This design was run with a modified .lib file in place of the original IHP SG13G2 PDK's. Gate delays, capacitances and power were changed (see the excerpt below), so these are not the results of the original IHP SG13G2. The PDK's .lef, .gds and wire RC files are unchanged.

## config.mk

```make
export PLATFORM = ihp-sg13g2
export DESIGN_NAME = control_pipe_flat
export DESIGN_NICKNAME = d
export VERILOG_FILES = /design/src/rtl/control_pipe_if.sv /design/src/rtl/control_pipe.sv /design/src/flat_wrapper.sv
export SDC_FILE = /design/constraint.sdc
export NUM_CORES = 1
export LEC_CHECK = 0
export ABC_AREA = 1
export BUFFER_PORTS_ARGS = -buffer_cell sg13g2_buf_2
export CAP_MARGIN = 20
export CORE_UTILIZATION = 44
export CTS_CLUSTER_SIZE = 7
export DETAILED_ROUTE_END_ITERATION = 8
export LIB_FILES = /design/modified/sg13g2_stdcell_typ_1p20V_25C.lib
export MAX_ROUTING_LAYER = Metal4
export PLACE_DENSITY = 0.86
export SYNTH_ARGS = -nofsm -noshare
export SYNTH_HDL_FRONTEND = slang
export SYNTH_SLANG_ARGS = --single-unit
```

## constraint.sdc

```tcl
create_clock -name clk -period 0.8 [get_ports clk]
set_clock_uncertainty 0.1 [all_clocks]
set_input_delay 0.08 -clock clk [delete_from_list [all_inputs] [get_ports clk]]
set_output_delay 0.08 -clock clk [all_outputs]
set_load 0.1 [all_outputs]
```

## src/rtl/control_pipe_if.sv

```systemverilog
// Bundle between the ID-stage instruction source and the EX/MEM/WB control consumers.
// The master side is the main control unit that decodes and pipelines control bits.
interface control_pipe_if;
    logic [31:0] instr_id;
    logic        stall;
    logic        flush;
    logic [1:0]  aluop_ex;
    logic [31:0] signext_ex;
    logic        alusrc_ex;
    logic        regdst_ex;
    logic        memread_mem;
    logic        memwrite_mem;
    logic        branch_mem;
    logic        regwrite_wb;
    logic        memtoreg_wb;
    logic        valid_ex;
    logic        valid_mem;
    logic        valid_wb;
    logic        illegal_ex;

    modport master (
        input  instr_id, stall, flush,
        output aluop_ex, signext_ex, alusrc_ex, regdst_ex,
               memread_mem, memwrite_mem, branch_mem,
               regwrite_wb, memtoreg_wb,
               valid_ex, valid_mem, valid_wb, illegal_ex
    );

    modport slave (
        output instr_id, stall, flush,
        input  aluop_ex, signext_ex, alusrc_ex, regdst_ex,
               memread_mem, memwrite_mem, branch_mem,
               regwrite_wb, memtoreg_wb,
               valid_ex, valid_mem, valid_wb, illegal_ex
    );
endinterface

```

## src/rtl/control_pipe.sv

```systemverilog
// Main control for the 5-stage MIPS pipeline: decodes the ID opcode and carries the
// control bundle through ID/EX, EX/MEM and MEM/WB with bubble and squash handling.
module control_pipe #(
    parameter bit FLUSH_EXMEM = 1'b1,
    parameter bit ENABLE_ADDI = 1'b1
) (
    input  logic          clk,
    input  logic          reset,
    control_pipe_if.master bus
);
    logic [5:0]  opcode;
    logic [31:0] signext;
    logic        dec_regdst, dec_alusrc, dec_memtoreg, dec_regwrite;
    logic        dec_memread, dec_memwrite, dec_branch, dec_illegal;
    logic [1:0]  dec_aluop;

    assign opcode  = bus.instr_id[31:26];
    assign signext = {{16{bus.instr_id[15]}}, bus.instr_id[15:0]};

    always_comb begin
        dec_regdst   = 1'b0;
        dec_alusrc   = 1'b0;
        dec_memtoreg = 1'b0;
        dec_regwrite = 1'b0;
        dec_memread  = 1'b0;
        dec_memwrite = 1'b0;
        dec_branch   = 1'b0;
        dec_aluop    = 2'b00;
        dec_illegal  = 1'b0;
        case (opcode)
            6'b000000: begin
                dec_regdst   = 1'b1;
                dec_regwrite = 1'b1;
                dec_aluop    = 2'b10;
            end
            6'b100011: begin
                dec_alusrc   = 1'b1;
                dec_memtoreg = 1'b1;
                dec_regwrite = 1'b1;
                dec_memread  = 1'b1;
            end
            6'b101011: begin
                dec_alusrc   = 1'b1;
                dec_memwrite = 1'b1;
            end
            6'b000100: begin
                dec_branch = 1'b1;
                dec_aluop  = 2'b01;
            end
            6'b001000: begin
                if (ENABLE_ADDI) begin
                    dec_alusrc   = 1'b1;
                    dec_regwrite = 1'b1;
                end else begin
                    dec_illegal = 1'b1;
                end
            end
            default: dec_illegal = 1'b1;
        endcase
    end

    // ID/EX stage
    logic [1:0]  aluop_reg;
    logic [31:0] signext_reg;
    logic        alusrc_reg, regdst_reg, valid_ex_reg, illegal_reg;
    logic        memread_idex_reg, memwrite_idex_reg, branch_idex_reg;
    logic        regwrite_idex_reg, memtoreg_idex_reg;

    always_ff @(posedge clk) begin
        if (reset || bus.flush) begin
            aluop_reg         <= 2'b00;
            signext_reg       <= 32'd0;
            alusrc_reg        <= 1'b0;
            regdst_reg        <= 1'b0;
            valid_ex_reg      <= 1'b0;
            illegal_reg       <= 1'b0;
            memread_idex_reg  <= 1'b0;
            memwrite_idex_reg <= 1'b0;
            branch_idex_reg   <= 1'b0;
            regwrite_idex_reg <= 1'b0;
            memtoreg_idex_reg <= 1'b0;
        end else if (bus.stall) begin
            // Bubble: controls cleared, immediate still captured (don't-care).
            aluop_reg         <= 2'b00;
            signext_reg       <= signext;
            alusrc_reg        <= 1'b0;
            regdst_reg        <= 1'b0;
            valid_ex_reg      <= 1'b0;
            illegal_reg       <= 1'b0;
            memread_idex_reg  <= 1'b0;
            memwrite_idex_reg <= 1'b0;
            branch_idex_reg   <= 1'b0;
            regwrite_idex_reg <= 1'b0;
            memtoreg_idex_reg <= 1'b0;
        end else begin
            aluop_reg         <= dec_aluop;
            signext_reg       <= signext;
            alusrc_reg        <= dec_alusrc;
            regdst_reg        <= dec_regdst;
            valid_ex_reg      <= 1'b1;
            illegal_reg       <= dec_illegal;
            memread_idex_reg  <= dec_memread;
            memwrite_idex_reg <= dec_memwrite;
            branch_idex_reg   <= dec_branch;
            regwrite_idex_reg <= dec_regwrite;
            memtoreg_idex_reg <= dec_memtoreg;
        end
    end

    // EX/MEM stage; squashed too when the branch resolves in MEM.
    logic memread_mem_reg, memwrite_mem_reg, branch_mem_reg;
    logic regwrite_exmem_reg, memtoreg_exmem_reg, valid_mem_reg;

    always_ff @(posedge clk) begin
        if (reset || (bus.flush && FLUSH_EXMEM)) begin
            memread_mem_reg    <= 1'b0;
            memwrite_mem_reg   <= 1'b0;
            branch_mem_reg     <= 1'b0;
            regwrite_exmem_reg <= 1'b0;
            memtoreg_exmem_reg <= 1'b0;
            valid_mem_reg      <= 1'b0;
        end else begin
            memread_mem_reg    <= memread_idex_reg;
            memwrite_mem_reg   <= memwrite_idex_reg;
            branch_mem_reg     <= branch_idex_reg;
            regwrite_exmem_reg <= regwrite_idex_reg;
            memtoreg_exmem_reg <= memtoreg_idex_reg;
            valid_mem_reg      <= valid_ex_reg;
        end
    end

    // MEM/WB stage always advances so a resolving branch still retires.
    logic regwrite_wb_reg, memtoreg_wb_reg, valid_wb_reg;

    always_ff @(posedge clk) begin
        if (reset) begin
            regwrite_wb_reg <= 1'b0;
            memtoreg_wb_reg <= 1'b0;
            valid_wb_reg    <= 1'b0;
        end else begin
            regwrite_wb_reg <= regwrite_exmem_reg;
            memtoreg_wb_reg <= memtoreg_exmem_reg;
            valid_wb_reg    <= valid_mem_reg;
        end
    end

    assign bus.aluop_ex     = aluop_reg;
    assign bus.signext_ex   = signext_reg;
    assign bus.alusrc_ex    = alusrc_reg;
    assign bus.regdst_ex    = regdst_reg;
    assign bus.valid_ex     = valid_ex_reg;
    assign bus.illegal_ex   = illegal_reg;
    assign bus.memread_mem  = memread_mem_reg;
    assign bus.memwrite_mem = memwrite_mem_reg;
    assign bus.branch_mem   = branch_mem_reg;
    assign bus.valid_mem    = valid_mem_reg;
    assign bus.regwrite_wb  = regwrite_wb_reg;
    assign bus.memtoreg_wb  = memtoreg_wb_reg;
    assign bus.valid_wb     = valid_wb_reg;
endmodule

```

## src/flat_wrapper.sv

```systemverilog
// flat-port wrapper written by rule: the top's interface ports become plain ports
module control_pipe_flat 
#(
    parameter bit FLUSH_EXMEM = 1'b1,
    parameter bit ENABLE_ADDI = 1'b1
)
  (clk, reset, bus_instr_id, bus_stall, bus_flush, bus_aluop_ex, bus_signext_ex, bus_alusrc_ex, bus_regdst_ex, bus_memread_mem, bus_memwrite_mem, bus_branch_mem, bus_regwrite_wb, bus_memtoreg_wb, bus_valid_ex, bus_valid_mem, bus_valid_wb, bus_illegal_ex);
  control_pipe_if bus_i ();
  input  logic clk;
  input  logic reset;
  input wire logic [$bits(bus_i.instr_id)-1:0] bus_instr_id;
  input wire logic [$bits(bus_i.stall)-1:0] bus_stall;
  input wire logic [$bits(bus_i.flush)-1:0] bus_flush;
  output wire logic [$bits(bus_i.aluop_ex)-1:0] bus_aluop_ex;
  output wire logic [$bits(bus_i.signext_ex)-1:0] bus_signext_ex;
  output wire logic [$bits(bus_i.alusrc_ex)-1:0] bus_alusrc_ex;
  output wire logic [$bits(bus_i.regdst_ex)-1:0] bus_regdst_ex;
  output wire logic [$bits(bus_i.memread_mem)-1:0] bus_memread_mem;
  output wire logic [$bits(bus_i.memwrite_mem)-1:0] bus_memwrite_mem;
  output wire logic [$bits(bus_i.branch_mem)-1:0] bus_branch_mem;
  output wire logic [$bits(bus_i.regwrite_wb)-1:0] bus_regwrite_wb;
  output wire logic [$bits(bus_i.memtoreg_wb)-1:0] bus_memtoreg_wb;
  output wire logic [$bits(bus_i.valid_ex)-1:0] bus_valid_ex;
  output wire logic [$bits(bus_i.valid_mem)-1:0] bus_valid_mem;
  output wire logic [$bits(bus_i.valid_wb)-1:0] bus_valid_wb;
  output wire logic [$bits(bus_i.illegal_ex)-1:0] bus_illegal_ex;
  assign bus_i.instr_id = bus_instr_id;
  assign bus_i.stall = bus_stall;
  assign bus_i.flush = bus_flush;
  assign bus_aluop_ex = bus_i.aluop_ex;
  assign bus_signext_ex = bus_i.signext_ex;
  assign bus_alusrc_ex = bus_i.alusrc_ex;
  assign bus_regdst_ex = bus_i.regdst_ex;
  assign bus_memread_mem = bus_i.memread_mem;
  assign bus_memwrite_mem = bus_i.memwrite_mem;
  assign bus_branch_mem = bus_i.branch_mem;
  assign bus_regwrite_wb = bus_i.regwrite_wb;
  assign bus_memtoreg_wb = bus_i.memtoreg_wb;
  assign bus_valid_ex = bus_i.valid_ex;
  assign bus_valid_mem = bus_i.valid_mem;
  assign bus_valid_wb = bus_i.valid_wb;
  assign bus_illegal_ex = bus_i.illegal_ex;
  control_pipe #(.FLUSH_EXMEM(FLUSH_EXMEM), .ENABLE_ADDI(ENABLE_ADDI)) u_core (.clk(clk), .reset(reset), .bus(bus_i));
endmodule
```

## ihp-sg13g2_excerpts/config.mk

```make
# Some lines of ihp-sg13g2/config.mk
# The design's config.mk overrides what is set with ?=.
export DONT_USE_CELLS += \
sg13g2_lgcp_1 \
sg13g2_sighold \
sg13g2_slgcp_1 \
sg13g2_dfrbp_2
export MIN_ROUTING_LAYER    ?= Metal2
export MAX_ROUTING_LAYER    ?= Metal5
```

## ihp-sg13g2_excerpts/tech.lef

```lef
# Some lines of ihp-sg13g2/lef/sg13g2_tech.lef
LAYER Metal1
  TYPE ROUTING ;
  DIRECTION HORIZONTAL ;
  PITCH 0.42 ;
  WIDTH 0.16 ;
END Metal1
LAYER Metal2
  TYPE ROUTING ;
  DIRECTION VERTICAL ;
  PITCH 0.48 ;
  WIDTH 0.20 ;
END Metal2
LAYER Metal3
  TYPE ROUTING ;
  DIRECTION HORIZONTAL ;
  PITCH 0.42 ;
  WIDTH 0.20 ;
END Metal3
LAYER Metal4
  TYPE ROUTING ;
  DIRECTION VERTICAL ;
  PITCH 0.48 ;
  WIDTH 0.20 ;
END Metal4
LAYER Metal5
  TYPE ROUTING ;
  DIRECTION HORIZONTAL ;
  PITCH 0.42 ;
  WIDTH 0.20 ;
END Metal5
# Some lines of ihp-sg13g2/lef/sg13g2_stdcell.lef
SITE CoreSite
  CLASS CORE ;
  SIZE 0.48 BY 3.78 ;
END CoreSite
```

## ihp-sg13g2_excerpts/setRC.tcl

```tcl
# Some lines of ihp-sg13g2/setRC.tcl
# kohm/um and pF/um, for estimates until the routed wires are extracted.
set_layer_rc -layer Metal2 -resistance 2.53519E-03 -capacitance 1.69121E-04
set_layer_rc -layer Metal3 -resistance 1.54329E-03 -capacitance 1.82832E-04
set_layer_rc -layer Metal4 -resistance 6.31424E-04 -capacitance 1.66454E-04
set_layer_rc -layer Metal5 -resistance 6.84051E-04 -capacitance 8.57431E-05
set_wire_rc -signal -resistance 2.07259E-03 -capacitance 1.73072E-04
set_wire_rc -clock -resistance 2.48603E-03 -capacitance 1.44812E-04
```

## ihp-sg13g2_excerpts/modified/cells.lib

```liberty
/* modified .lib: these are not the original PDK's values */
/* Excerpt of the modified library that the flow read. Cells: for some kinds of gate, the type with
   the most total area after synthesis (run 1). Some cells of the worst setup path after synthesis
   (run 1) are included. Some of that path's arcs have their delay table, with only the index points
   near the path's slews and loads. Further tables are examples, with their first few index points
   only. Everything else is left out. */
/* /design/modified/sg13g2_stdcell_typ_1p20V_25C.lib (modified) */
library (sg13g2_stdcell_typ_1p20V_25C) {
  delay_model : table_lookup;
  capacitive_load_unit (1,pf);
  leakage_power_unit : "1pW";
  time_unit : "1ns";
  voltage_unit : "1V";
  nom_voltage : 1.2;
  power_lut_template (POWER_7x7ds1) {
    variable_1 : input_transition_time;
    variable_2 : total_output_net_capacitance;
  }
  lu_table_template (TIMING_DELAY_7x7ds1) {
    variable_1 : input_net_transition;
    variable_2 : total_output_net_capacitance;
  }
  power_lut_template (passive_POWER_7x1ds1) {
    variable_1 : input_transition_time;
  }
  cell (sg13g2_and2_1) {
    area : 9.072;
    cell_leakage_power : 97.7031;
    pin (X) {
      direction : "output";
      function : "(A*B)";
      timing () {
        related_pin : "A";
        timing_sense : positive_unate;
        timing_type : combinational;
        cell_rise (TIMING_DELAY_7x7ds1) {
          index_1 ("0.0186, 0.0966, 0.174");
          index_2 ("0.001, 0.0234, 0.039");
          values ( \
            "0.0411044, 0.0837508, 0.110847", \
            "0.0610621, 0.104312, 0.131361", \
            "0.0741588, 0.117921, 0.14511" \
          );
        }
      }
      internal_power () {
        related_pin : "B";
        rise_power (POWER_7x7ds1) {
          index_1 ("0.0186, 0.0966");
          index_2 ("0.001, 0.0234");
          values ( \
            "0.00516508, 0.00543111", \
            "0.00500213, 0.00524027" \
          );
        }
      }
    }
    pin (A) {
      direction : "input";
      capacitance : 0.00188149;
    }
    pin (B) {
      direction : "input";
      capacitance : 0.00187673;
    }
  }
  cell (sg13g2_buf_1) {
    area : 7.2576;
    cell_leakage_power : 138.999;
    pin (X) {
      direction : "output";
      function : "A";
      timing () {
        related_pin : "A";
        timing_sense : positive_unate;
        timing_type : combinational;
        cell_rise (TIMING_DELAY_7x7ds1) {
          index_1 ("0.174, 0.3294, 0.6408");
          index_2 ("0.0648, 0.108, 0.18");
          values ( \
            "0.294867, 0.418646, 0.625114", \
            "0.327331, 0.450964, 0.657233", \
            "0.374546, 0.49772, 0.703857" \
          );
        }
      }
      internal_power () {
        related_pin : "A";
        rise_power (POWER_7x7ds1) {
          index_1 ("0.0186, 0.0966, 0.174");
          index_2 ("0.001, 0.0234, 0.039");
          values ( \
            "0.00457154, 0.00489954, 0.00489111", \
            "0.00435444, 0.00462329, 0.00468473", \
            "0.00438483, 0.00458206, 0.00458895" \
          );
        }
      }
    }
    pin (A) {
      direction : "input";
      capacitance : 0.00205968;
    }
  }
  cell (sg13g2_dfrbpq_1) {
    area : 48.9888;
    cell_leakage_power : 571.778;
    pin (Q) {
      direction : "output";
      function : "IQ";
      timing () {
        related_pin : "CLK";
        timing_sense : non_unate;
        timing_type : rising_edge;
        cell_rise (TIMING_DELAY_7x7ds1) {
          index_1 ("0.0186, 0.0966, 0.174");
          index_2 ("0.0648, 0.108, 0.18");
          values ( \
            "0.276128, 0.374153, 0.537478", \
            "0.30721, 0.405299, 0.568728", \
            "0.328141, 0.4262, 0.589564" \
          );
        }
      }
    }
    pin (CLK) {
      direction : "input";
      capacitance : 0.00216035;
      internal_power () {
        rise_power (passive_POWER_7x1ds1) {
          index_1 ("0.0186, 0.0966");
          values ( \
            "0.00695948, 0.00671611" \
          );
        }
      }
    }
    pin (D) {
      direction : "input";
      capacitance : 0.0011073;
    }
    pin (RESET_B) {
      direction : "input";
      capacitance : 0.00396759;
    }
    ff (IQ,IQN) {
      clear : "RESET_B'";
      clocked_on : "CLK";
      next_state : "D";
    }
  }
  cell (sg13g2_inv_1) {
    area : 5.4432;
    cell_leakage_power : 42.8422;
    pin (Y) {
      direction : "output";
      function : "!(A)";
      timing () {
        related_pin : "A";
        timing_sense : negative_unate;
        timing_type : combinational;
        cell_rise (TIMING_DELAY_7x7ds1) {
          index_1 ("0.0186, 0.0966");
          index_2 ("0.001, 0.0234");
          values ( \
            "0.0240607, 0.0993294", \
            "0.0466051, 0.149033" \
          );
        }
      }
    }
    pin (A) {
      direction : "input";
      capacitance : 0.00240866;
    }
  }
  cell (sg13g2_nand2_1) {
    area : 7.2576;
    cell_leakage_power : 69.8712;
    pin (Y) {
      direction : "output";
      function : "!(A*B)";
      timing () {
        related_pin : "A";
        timing_sense : negative_unate;
        timing_type : combinational;
        cell_rise (TIMING_DELAY_7x7ds1) {
          index_1 ("0.0186, 0.0966, 0.174");
          index_2 ("0.001, 0.0234, 0.039");
          values ( \
            "0.0209006, 0.0799115, 0.119688", \
            "0.0402092, 0.119152, 0.160348", \
            "0.049845, 0.150243, 0.196359" \
          );
        }
      }
    }
    pin (A) {
      direction : "input";
      capacitance : 0.00202015;
    }
    pin (B) {
      direction : "input";
      capacitance : 0.00208468;
    }
  }
  cell (sg13g2_nor2_1) {
    area : 7.2576;
    cell_leakage_power : 101.167;
    pin (Y) {
      direction : "output";
      function : "!(A+B)";
      timing () {
        related_pin : "A";
        timing_sense : negative_unate;
        timing_type : combinational;
        cell_rise (TIMING_DELAY_7x7ds1) {
          index_1 ("0.0186, 0.0966");
          index_2 ("0.001, 0.0234");
          values ( \
            "0.039431, 0.162542", \
            "0.061674, 0.191798" \
          );
        }
      }
    }
    pin (A) {
      direction : "input";
      capacitance : 0.00307109;
    }
    pin (B) {
      direction : "input";
      capacitance : 0.00294825;
    }
  }
  cell (sg13g2_tiehi) {
    area : 7.2576;
    cell_leakage_power : 47.0335;
    pin (L_HI) {
      direction : "output";
      function : "1";
    }
  }
}
```

The following results are with the modified .lib, not the original.
==> The excerpt's cells in the synthesized netlist (run 1) <==
{ "synth_cells_by_type": {"columns": ["lib_cell", "n", "area_um2"], "rows": [
  ["dfrbpq_1", 34, 1665.6],
  ["and2_1", 21, 190.5],
  ["buf_1", 18, 130.6],
  ["nor2_1", 9, 65.3],
  ["nand2_1", 8, 58.1],
  ["inv_1", 4, 21.8],
  ["tiehi", 1, 7.3],
  ["other types (7)", 14, 137.9],
  ["all cells", 109, 2277.1]
]} }

==> Slew, load and delay along the worst setup path after synthesis (run 1) <==
No wires, ideal clock.
{ "synth_launch": {"path_type": "flip-flop to output port", "launch_clk_at_ns": 0.0000} }
{ "synth_path_arcs": {"columns": ["lib_cell", "arc", "edge_in_out", "in_slew_ns", "load_cap_pF", "arc_delay_ns", "t_out_ns"], "rows": [
  ["dfrbpq_1", "CLK to Q", "rise to rise", 0.0000, 0.1334, 0.4243, 0.4243],
  ["buf_1", "A to X", "rise to rise", 0.4464, 0.1000, 0.4457, 0.8700]
]} }
{ "synth_capture": {"arrival_time_ns": 0.8700, "required_ns": 0.6200, "slack_ns": -0.2500} }

The following results are with the modified .lib, not the original.
==> metrics.yaml, run 1 <==
fin_nets: 265
drc_errors: 0
setup_tns_ns: -0.3592
fin_total_pwr_w: 0.002821
wl_metal3_um: 2624
grt_max_degree: 9
p_int_w: 0.002071
reg2regPathDepth: 1
worstSetupEndpointType: "flip-flop"
critical-path-top-delay-family: "buffers and inverters"
cts_max_path_buffers: 2
grt_overflow_total: 0
rsz0062_at_grt: "yes"
setup_viol: 18
root_buffer: "buf_4"
drv_fanout: 0
grt.metal3_usage_pct: 9.058
netlist_instances: 109
routabilityCongestion: 0.6322
cts_made_buffers: 9
routed-wl-metal4_um: 299
via_count: 1124
drive_gt1_share_pct: 42.92
cts_max_level: 3
period_needed_ns: 0.8342
hold_path.class: "in2reg"
core-area_um2: 4866
cpMaxStageDelayCell: "dlygate4sd3_1"
grt_antenna_before_repair: 0
cts_sinks: 34
crit_buf_inv: 3
status: "finished, violations left"
r2r_start: "u_core.bus.memread_mem$_SDFF_PP0_"
final_cell_mix: "buf_2, tiehi, dfrbpq_1"
drv_slew: 0
hold_end: "u_core.bus.valid_ex$_SDFF_PP0_"
critPathLaunch: "bus_instr_id[28]"
grt_pass1_vias: 1148
cp-start-kind: "primary input"
die_x_um: 106.9
report.final.hold_viol_count: 10
hold_depth: 2
vias_per_cell: 4.824
dr.first_iter.drc_count: 35
r2r_setup_slack_ns: 0.28
use_metal4_pct: 0.08565
syn_area_um2: 2277
whs_ns: -0.07835
p_leak_nw: 107.5
dieHeight_um: 106.9
dp_hpwl_um: 3475
wirelength_um: 7061
wl_metal2_um: 4138
wl_per_cell_um: 30.30
utilization_pct: 80.95
path_cells: "buf_2, nor2_2, dlygate4sd3_1, nand3_1, nor2_2, inv_2, nand2_1"
ys_ff_latch: 34
tightest_slew_ns: 0.3147
pin_count: 81
synth.area.top_cells: "dfrbpq_1, and2_1, buf_1, nor2_1, nand2_1"
ant_nets: 0
p_seq_share_pct: 52.6
synth_cell_types: 14
yosysWarnings: 1
initial_utilization_pct: 46.79
ys_seq_area_share_pct: 73.15
p_sw_w: 0.0007498
regToRegEndpoint: "u_core.bus.memtoreg_wb$_SDFF_PP0_"
ir_drop_v: 0.003871
combPwrFrac_pct: 17.6
portBuffers: 70
worst-path-max-fanout: 3
taps: 0
dp_slack_ns: 0.01050
gr-usage-metal2_pct: 21.97
synth.top_cell.area_share_pct: 73.15
violations: "hold timing, setup timing"
drt-pass1-iter-count: 4
grt_busiest_layer: "Metal2"
p_sw_share_pct: 26.58
synth_top_area_cell: "dfrbpq_1"
dieArea_um2: 11440
cpMostUsedCell: "nor2_2"
antennaDiodeCount: 0
cts_tree: "done"
p_clk_share_pct: 29.8
slew_headroom_pct: 87.45
cap_violations: 0
syn_area_per_cell_um2: 20.89
finalCritPeriodShare_pct: 104.3
area_growth_pct: 72.99
worst_slack_ns: -0.03417
grt.total_usage_pct: 10.25
clock_latency_ns: 0.22
clk_pin_slew_ns: 0.04
required_ns: 0.82
grt_pass1_wl_um: 8733
cellPowerDensity_nw_per_um2: 716.1
fillers: 157
largest_reg_flops: 16
max_clock_freq_mhz: 1199
final_common_cell: "buf_2"
fp-row-count: 18
cpPeakStageDelay_ns: 0.40
hp-start: "bus_stall"
critPathKind: "in2reg"
worstPathArrival_ns: 0.85
==> through the flow <==
step / std cells / area, um^2
after floorplan: 142 / 2547
after global placement: 199 / 3075
after detailed placement: 199 / 3075
after CTS: 236 / 3866
after global routing: 233 / 3939
final: 233 / 3939
==> cells by family (layout without fill, tap and decap cells) <==
family | Yosys count | count (layout) | share of synthesized area, %
buf+inv | 24 | 115 | 7.490
flops | 34 | 34 | 73.15
other cells | 1 | 34 | 0.3187
simple gates | 50 | 50 | 19.04
==> power by group through the flow <==
| stage | logic, W | clock network [W] | registers, W |
|---|---|---|---|
| 2_1_floorplan | 0.000158 | 0 | 0.00162 |
| 3_3_place_gp | 0.000361 | 0 | 0.00149 |
| 3_5_place_dp | 0.000365 | 0 | 0.00150 |
| 4_1_cts | 0.000456 | 0.000803 | 0.00148 |
| 5_1_grt | 0.000516 | 0.000930 | 0.00148 |
| 6_report | 0.000496 | 0.000842 | 0.00148 |
==> cell usage after synthesis <==
cell,count
and2_1,21
nor2_1,9
nor2b_1,3
inv_2,1
nor3_2,1
buf_1,18
tiehi,1
dfrbpq_1,34
nor2_2,2
nand2_1,8
nor3_1,2
inv_1,4
inv_4,1
nand3_1,4
==> worst max path at each step <==
stage                                           endpoint  slack [ns]  cells past startpoint
floorplan                             bus_signext_ex[16]        0.04                      1
global placement    u_core.bus.signext_ex[14]$_SDFF_PP0_        0.02                      4
detailed placement      u_core.bus.branch_mem$_SDFF_PP0_        0.01                      4
CTS                                   bus_signext_ex[22]       -0.04                      2
global route         u_core.regwrite_idex_reg$_SDFF_PP0_       -0.08                      7
finish               u_core.regwrite_idex_reg$_SDFF_PP0_       -0.03                      7
==> final cells by class <==
class                      count  area, um^2  share of cell area (%)
tie                           34       246.8                   6.264
sequential                    34        1667                   42.33
clock buffer                  15       185.1                   4.698
inverter                       6       41.73                   1.059
multi-input combinational     50       451.8                   11.47
timing repair buffer          94        1346                   34.18
==> repair_timing <==
action | in CTS | in global routing
endpoints found under the setup margin | 16 | 34
setup buffers | 0 | 1
pin swaps | 0 | 1
hold endpoints to repair | 29 | 10
gates resized for setup | 36 | 19
hold buffers | 22 | 1
==> layer usage <==
metal   part of all wire [%]  vias to the layer above
Metal5                     0                        -
Metal4                   4.2                        0
Metal3                    37                       34
Metal2                    59                      530
Metal1                     -                      560
(Power assumes the default switching activity.)
==> run 2: changes to the inputs <==
Settings changed: CORE_UTILIZATION 44 to 47, PLACE_DENSITY 0.86 to 0.9.
Clock period 0.8 ns to 0.97 ns, I/O delays scaled along.
The following results are with the modified .lib, not the original.
==> metrics.yaml, run 2 (same netlist as run 1, synthesis figures left out) <==
worstSetupEndpointType: "flip-flop"
setup_viol: 0
routabilityCongestion: 0.6693
p_seq_share_pct: 55.0
grt_max_degree: 9
dieArea_um2: 10940
finalCritPeriodShare_pct: 98.97
cts_tree: "done"
grt_overflow_total: 0
cp_num_cells: 4
dieHeight_um: 104.6
slew_headroom_pct: 90.56
cts_max_level: 3
initial_utilization_pct: 48.42
utilization_pct: 83.64
dr.first_iter.drc_count: 87
pin_count: 81
max_clock_freq_mhz: 1042
critPathLaunch: "bus_instr_id[4]"
p_leak_nw: 97.96
cts_made_buffers: 9
ir_drop_v: 0.002778
dp_hpwl_um: 3631
largest_reg_flops: 16
report.final.hold_viol_count: 0
required_ns: 1.02
clock_latency_ns: 0.23
drv_fanout: 0
cpMostUsedCell: "dlygate4sd3_1"
die_x_um: 104.6
clk_pin_slew_ns: 0.07
p_clk_share_pct: 26.2
grt_antenna_before_repair: 0
fin_nets: 276
critPathKind: "in2reg"
hp-start: "u_core.regwrite_idex_reg$_SDFF_PP0_"
taps: 0
via_count: 1170
worstPathArrival_ns: 1.01
core-area_um2: 4703
wl_per_cell_um: 29.79
p_int_w: 0.001581
tightest_slew_ns: 0.2367
status: "finished, final reports clean"
p_sw_w: 0.0006258
fillers: 146
portBuffers: 70
cap_violations: 0
r2r_setup_slack_ns: 0.49
endpoint: "u_core.bus.signext_ex[4]$_SDFF_PP0_"
area_growth_pct: 72.75
routed-wl-metal4_um: 498
path_cells: "dlygate4sd3_1, buf_2, and2_1, dlygate4sd3_1"
cpMaxStageDelayCell: "dlygate4sd3_1"
root_buffer: "buf_2"
cp-start-kind: "primary input"
whs_ns: 0.1036
wl_metal2_um: 3842
grt_pass1_vias: 1145
ant_nets: 0
p_sw_share_pct: 28.36
combPwrFrac_pct: 18.8
crit_buf_inv: 3
r2r_start: "u_core.bus.valid_mem$_SDFF_PP0_"
critical-path-top-delay-family: "buffers and inverters"
regToRegEndpoint: "u_core.bus.valid_wb$_SDFF_PP0_"
reg2regPathDepth: 1
hold_path.class: "reg2reg"
fp-row-count: 18
setup_tns_ns: 0
grt.total_usage_pct: 11.97
final_cell_mix: "buf_2, dfrbpq_1, tiehi"
cellPowerDensity_nw_per_um2: 560.9
cts_max_path_buffers: 2
wl_metal3_um: 2928
drt-pass1-iter-count: 4
multi_input_area_um2: 433.6
fin_total_pwr_w: 0.002206
grt_pass1_wl_um: 9482
placed_cell_area_um2: 3054
worst-path-max-fanout: 1
cpPeakStageDelay_ns: 0.40
cts_sinks: 34
antennaDiodeCount: 0
period_needed_ns: 0.9600
drive_gt1_share_pct: 38.52
drv_slew: 0
final_cell_area_um2: 3934
wirelength_um: 7269
ff_latch_area_um2: 1666
drc_errors: 0
final_common_cell: "buf_2"
vias_per_cell: 4.795
[run 2: power by group through the flow]
stage | clock [W] | combinational, W | sequential [W]
global route | 0.000640 | 0.000432 | 0.00121
CTS | 0.000519 | 0.000357 | 0.00121
floorplan | 0 | 0.000126 | 0.00134
finish | 0.000578 | 0.000414 | 0.00121
global placement | 0 | 0.000295 | 0.00123
detailed placement | 0 | 0.000300 | 0.00123
[run 2: routing by layer]
metal / GRT usage [%] / part of all wire (%) / vias up
Metal5: - / 0 / -
Metal4: 1.038 / 6.9 / 0
Metal3: 10.13 / 40 / 53
Metal2: 25.36 / 53 / 543
Metal1: - / - / 574
[run 2: what timing repair did]
| action | 4_1_cts | 5_1_grt |
|---|---|---|
| endpoints found under the hold margin | 32 | 3 |
| pin swaps | 0 | 1 |
| gates resized for setup | 0 | 36 |
| setup buffers | 0 | 1 |
| endpoints found under the setup margin | 16 | 18 |
| hold buffers | 29 | 2 |
[run 2: per-stage QoR]
stage	instances	setup slack, ns
floorplan	142	-0.09696
detailed placement	198	0.1665
CTS	242	-0.02602
global route	244	-0.009537
finish	244	0.009972
global placement	198	0.1658
[run 2: cell type report]
class	count	share of cell area [%]
tie	34	6.273
multi-input combinational	50	11.02
clock buffer	15	3.459
sequential	34	42.34
timing repair buffer	105	35.89
inverter	6	1.015
[run 2: how the worst min path moves through the flow]
stage | end | slack (ns) | cells after the start
after floorplan | u_core.bus.memtoreg_wb$_SDFF_PP0_ | 0.04 | 1
after CTS | u_core.bus.signext_ex[15]$_SDFF_PP0_ | 0.07 | 4
after global routing | u_core.bus.signext_ex[15]$_SDFF_PP0_ | 0.08 | 4
after global placement | u_core.bus.memwrite_mem$_SDFF_PP0_ | 0.09 | 1
final | u_core.regwrite_exmem_reg$_SDFF_PP0_ | 0.10 | 1
after detailed placement | u_core.bus.memread_mem$_SDFF_PP0_ | 0.09 | 1
==> run 3: changes to the inputs <==
Clock period 0.97 ns to 1.21 ns, I/O delays scaled along.
The following results are with the modified .lib, not the original.
==> metrics.yaml, run 3 (same netlist as run 1, synthesis figures left out) <==
fp-row-count: 18
taps: 0
fin_nets: 273
via_count: 1111
crit_buf_inv: 3
dp_hpwl_um: 3343
cp-start-kind: "primary input"
place_inst: 199
worstSetupEndpointType: "flip-flop"
grt_pass1_vias: 1093
cap_violations: 0
drc_errors: 0
path_cells: "dlygate4sd3_1, buf_2, nor2_1, and2_1, dlygate4sd3_1"
clk_pin_slew_ns: 0.06
drive_gt1_share_pct: 37.76
vias_per_cell: 4.610
grt_overflow_total: 0
placed_cell_area_um2: 3057
core-area_um2: 4703
required_ns: 1.25
routabilityCongestion: 0.6664
cts_max_level: 3
cts_max_path_buffers: 2
final_cell_area_um2: 3629
cpPeakStageDelay_ns: 0.37
portBuffers: 70
initial_utilization_pct: 48.42
critPathKind: "in2reg"
dieArea_um2: 10940
wirelength_um: 6020
fillers: 185
dieHeight_um: 104.6
status: "finished, final reports clean"
worstPathArrival_ns: 1.21
wl_per_cell_um: 24.98
p_leak_nw: 97.62
antennaDiodeCount: 0
slew_headroom_pct: 90.56
grt_max_degree: 9
largest_reg_flops: 16
cts_made_buffers: 9
worst_slack_ns: 0.04730
drt-pass1-iter-count: 4
grt.total_usage_pct: 11.34
cpMostUsedCell: "dlygate4sd3_1"
drv_slew: 0
area_growth_pct: 59.36
root_buffer: "buf_2"
tightest_slew_ns: 0.2366
pin_count: 81
drv_fanout: 0
grt_pass1_wl_um: 9050
rsz0062_at_grt: "no"
cpMaxStageDelayCell: "dlygate4sd3_1"
dp_slack_ns: 0.4127
cts_sinks: 34
ir_drop_v: 0.002287
setup_tns_ns: 0
clock_latency_ns: 0.24
final_common_cell: "buf_2"
die_x_um: 104.6
report.final.hold_viol_count: 0
cellPowerDensity_nw_per_um2: 466.2
final_cell_count_no_fill: 241
grt_antenna_before_repair: 0
setup_viol: 0
finalCritPeriodShare_pct: 96.09
critical-path-top-delay-family: "buffers and inverters"
cts_tree: "done"
final_cell_mix: "buf_2, dfrbpq_1, tiehi"
worst-path-max-fanout: 5
hold_path.class: "in2reg"
period_needed_ns: 1.163
dr.first_iter.drc_count: 75
ant_nets: 0
max_clock_freq_mhz: 860.1
## run 3: final cells by class
class                      instances  area, um^2  area share [%]
multi-input combinational         50       437.3           12.05
sequential                        34        1666           45.90
tie                               34       246.8           6.800
inverter                           6       39.92           1.100
timing repair buffer             102        1103           30.40
clock buffer                      15       136.1           3.750
## run 3: where the power goes
part           internal (W)  total (W)  switching [W]
Clock              0.000192   0.000426       0.000234
Sequential         0.000969   0.000974     0.00000493
Combinational     0.0000790   0.000292       0.000213
Total               0.00124    0.00169       0.000452
## run 3: path summary, 6_finish.rpt
path | slack [ns] | depth (start not counted) | end | start
worst max-delay path | 0.05 | 5 | u_core.bus.signext_ex[11]$_SDFF_PP0_ | reset
worst min-delay path | 0.004 | 4 | u_core.bus.regdst_ex$_SDFF_PP0_ | bus_instr_id[31]
worst max register to register | 0.71 | 1 | u_core.bus.memtoreg_wb$_SDFF_PP0_ | u_core.bus.memread_mem$_SDFF_PP0_
worst min register to register | 0.10 | 1 | u_core.bus.memread_mem$_SDFF_PP0_ | u_core.memtoreg_idex_reg$_SDFF_PP0_
## run 3: metal layers
layer	vias up	wire length, um	track usage (%)
Metal4	0	162	0
Metal3	30	2159	9.292
Metal1	569	-	-
Metal2	512	3698	25.45
Metal5	-	0	-
## run 3: worst min-delay path, cell delays in order
cell,delay (ns)
buf_2,0.06
nor2_1,0.04
nand3_1,0.05
nor2_2,0.04
## run 3: stage by stage
step	utilization, %	total power (W)	hold WS [ns]
floorplan	-	0.001173	0.06543
global placement	65.01	0.001224	0.08841
detailed placement	65.01	0.001227	0.08776
CTS	77.62	0.001672	0.008060
global route	77.16	0.001772	0.005702
finish	77.16	0.001692	0.004353
## run 3: what timing repair did
action | CTS | global route
setup buffers | 0 | 1
endpoints found under the setup margin | 0 | 6
hold buffers | 28 | 0
gates resized for setup | 0 | 1
endpoints found under the hold margin | 28 | 0
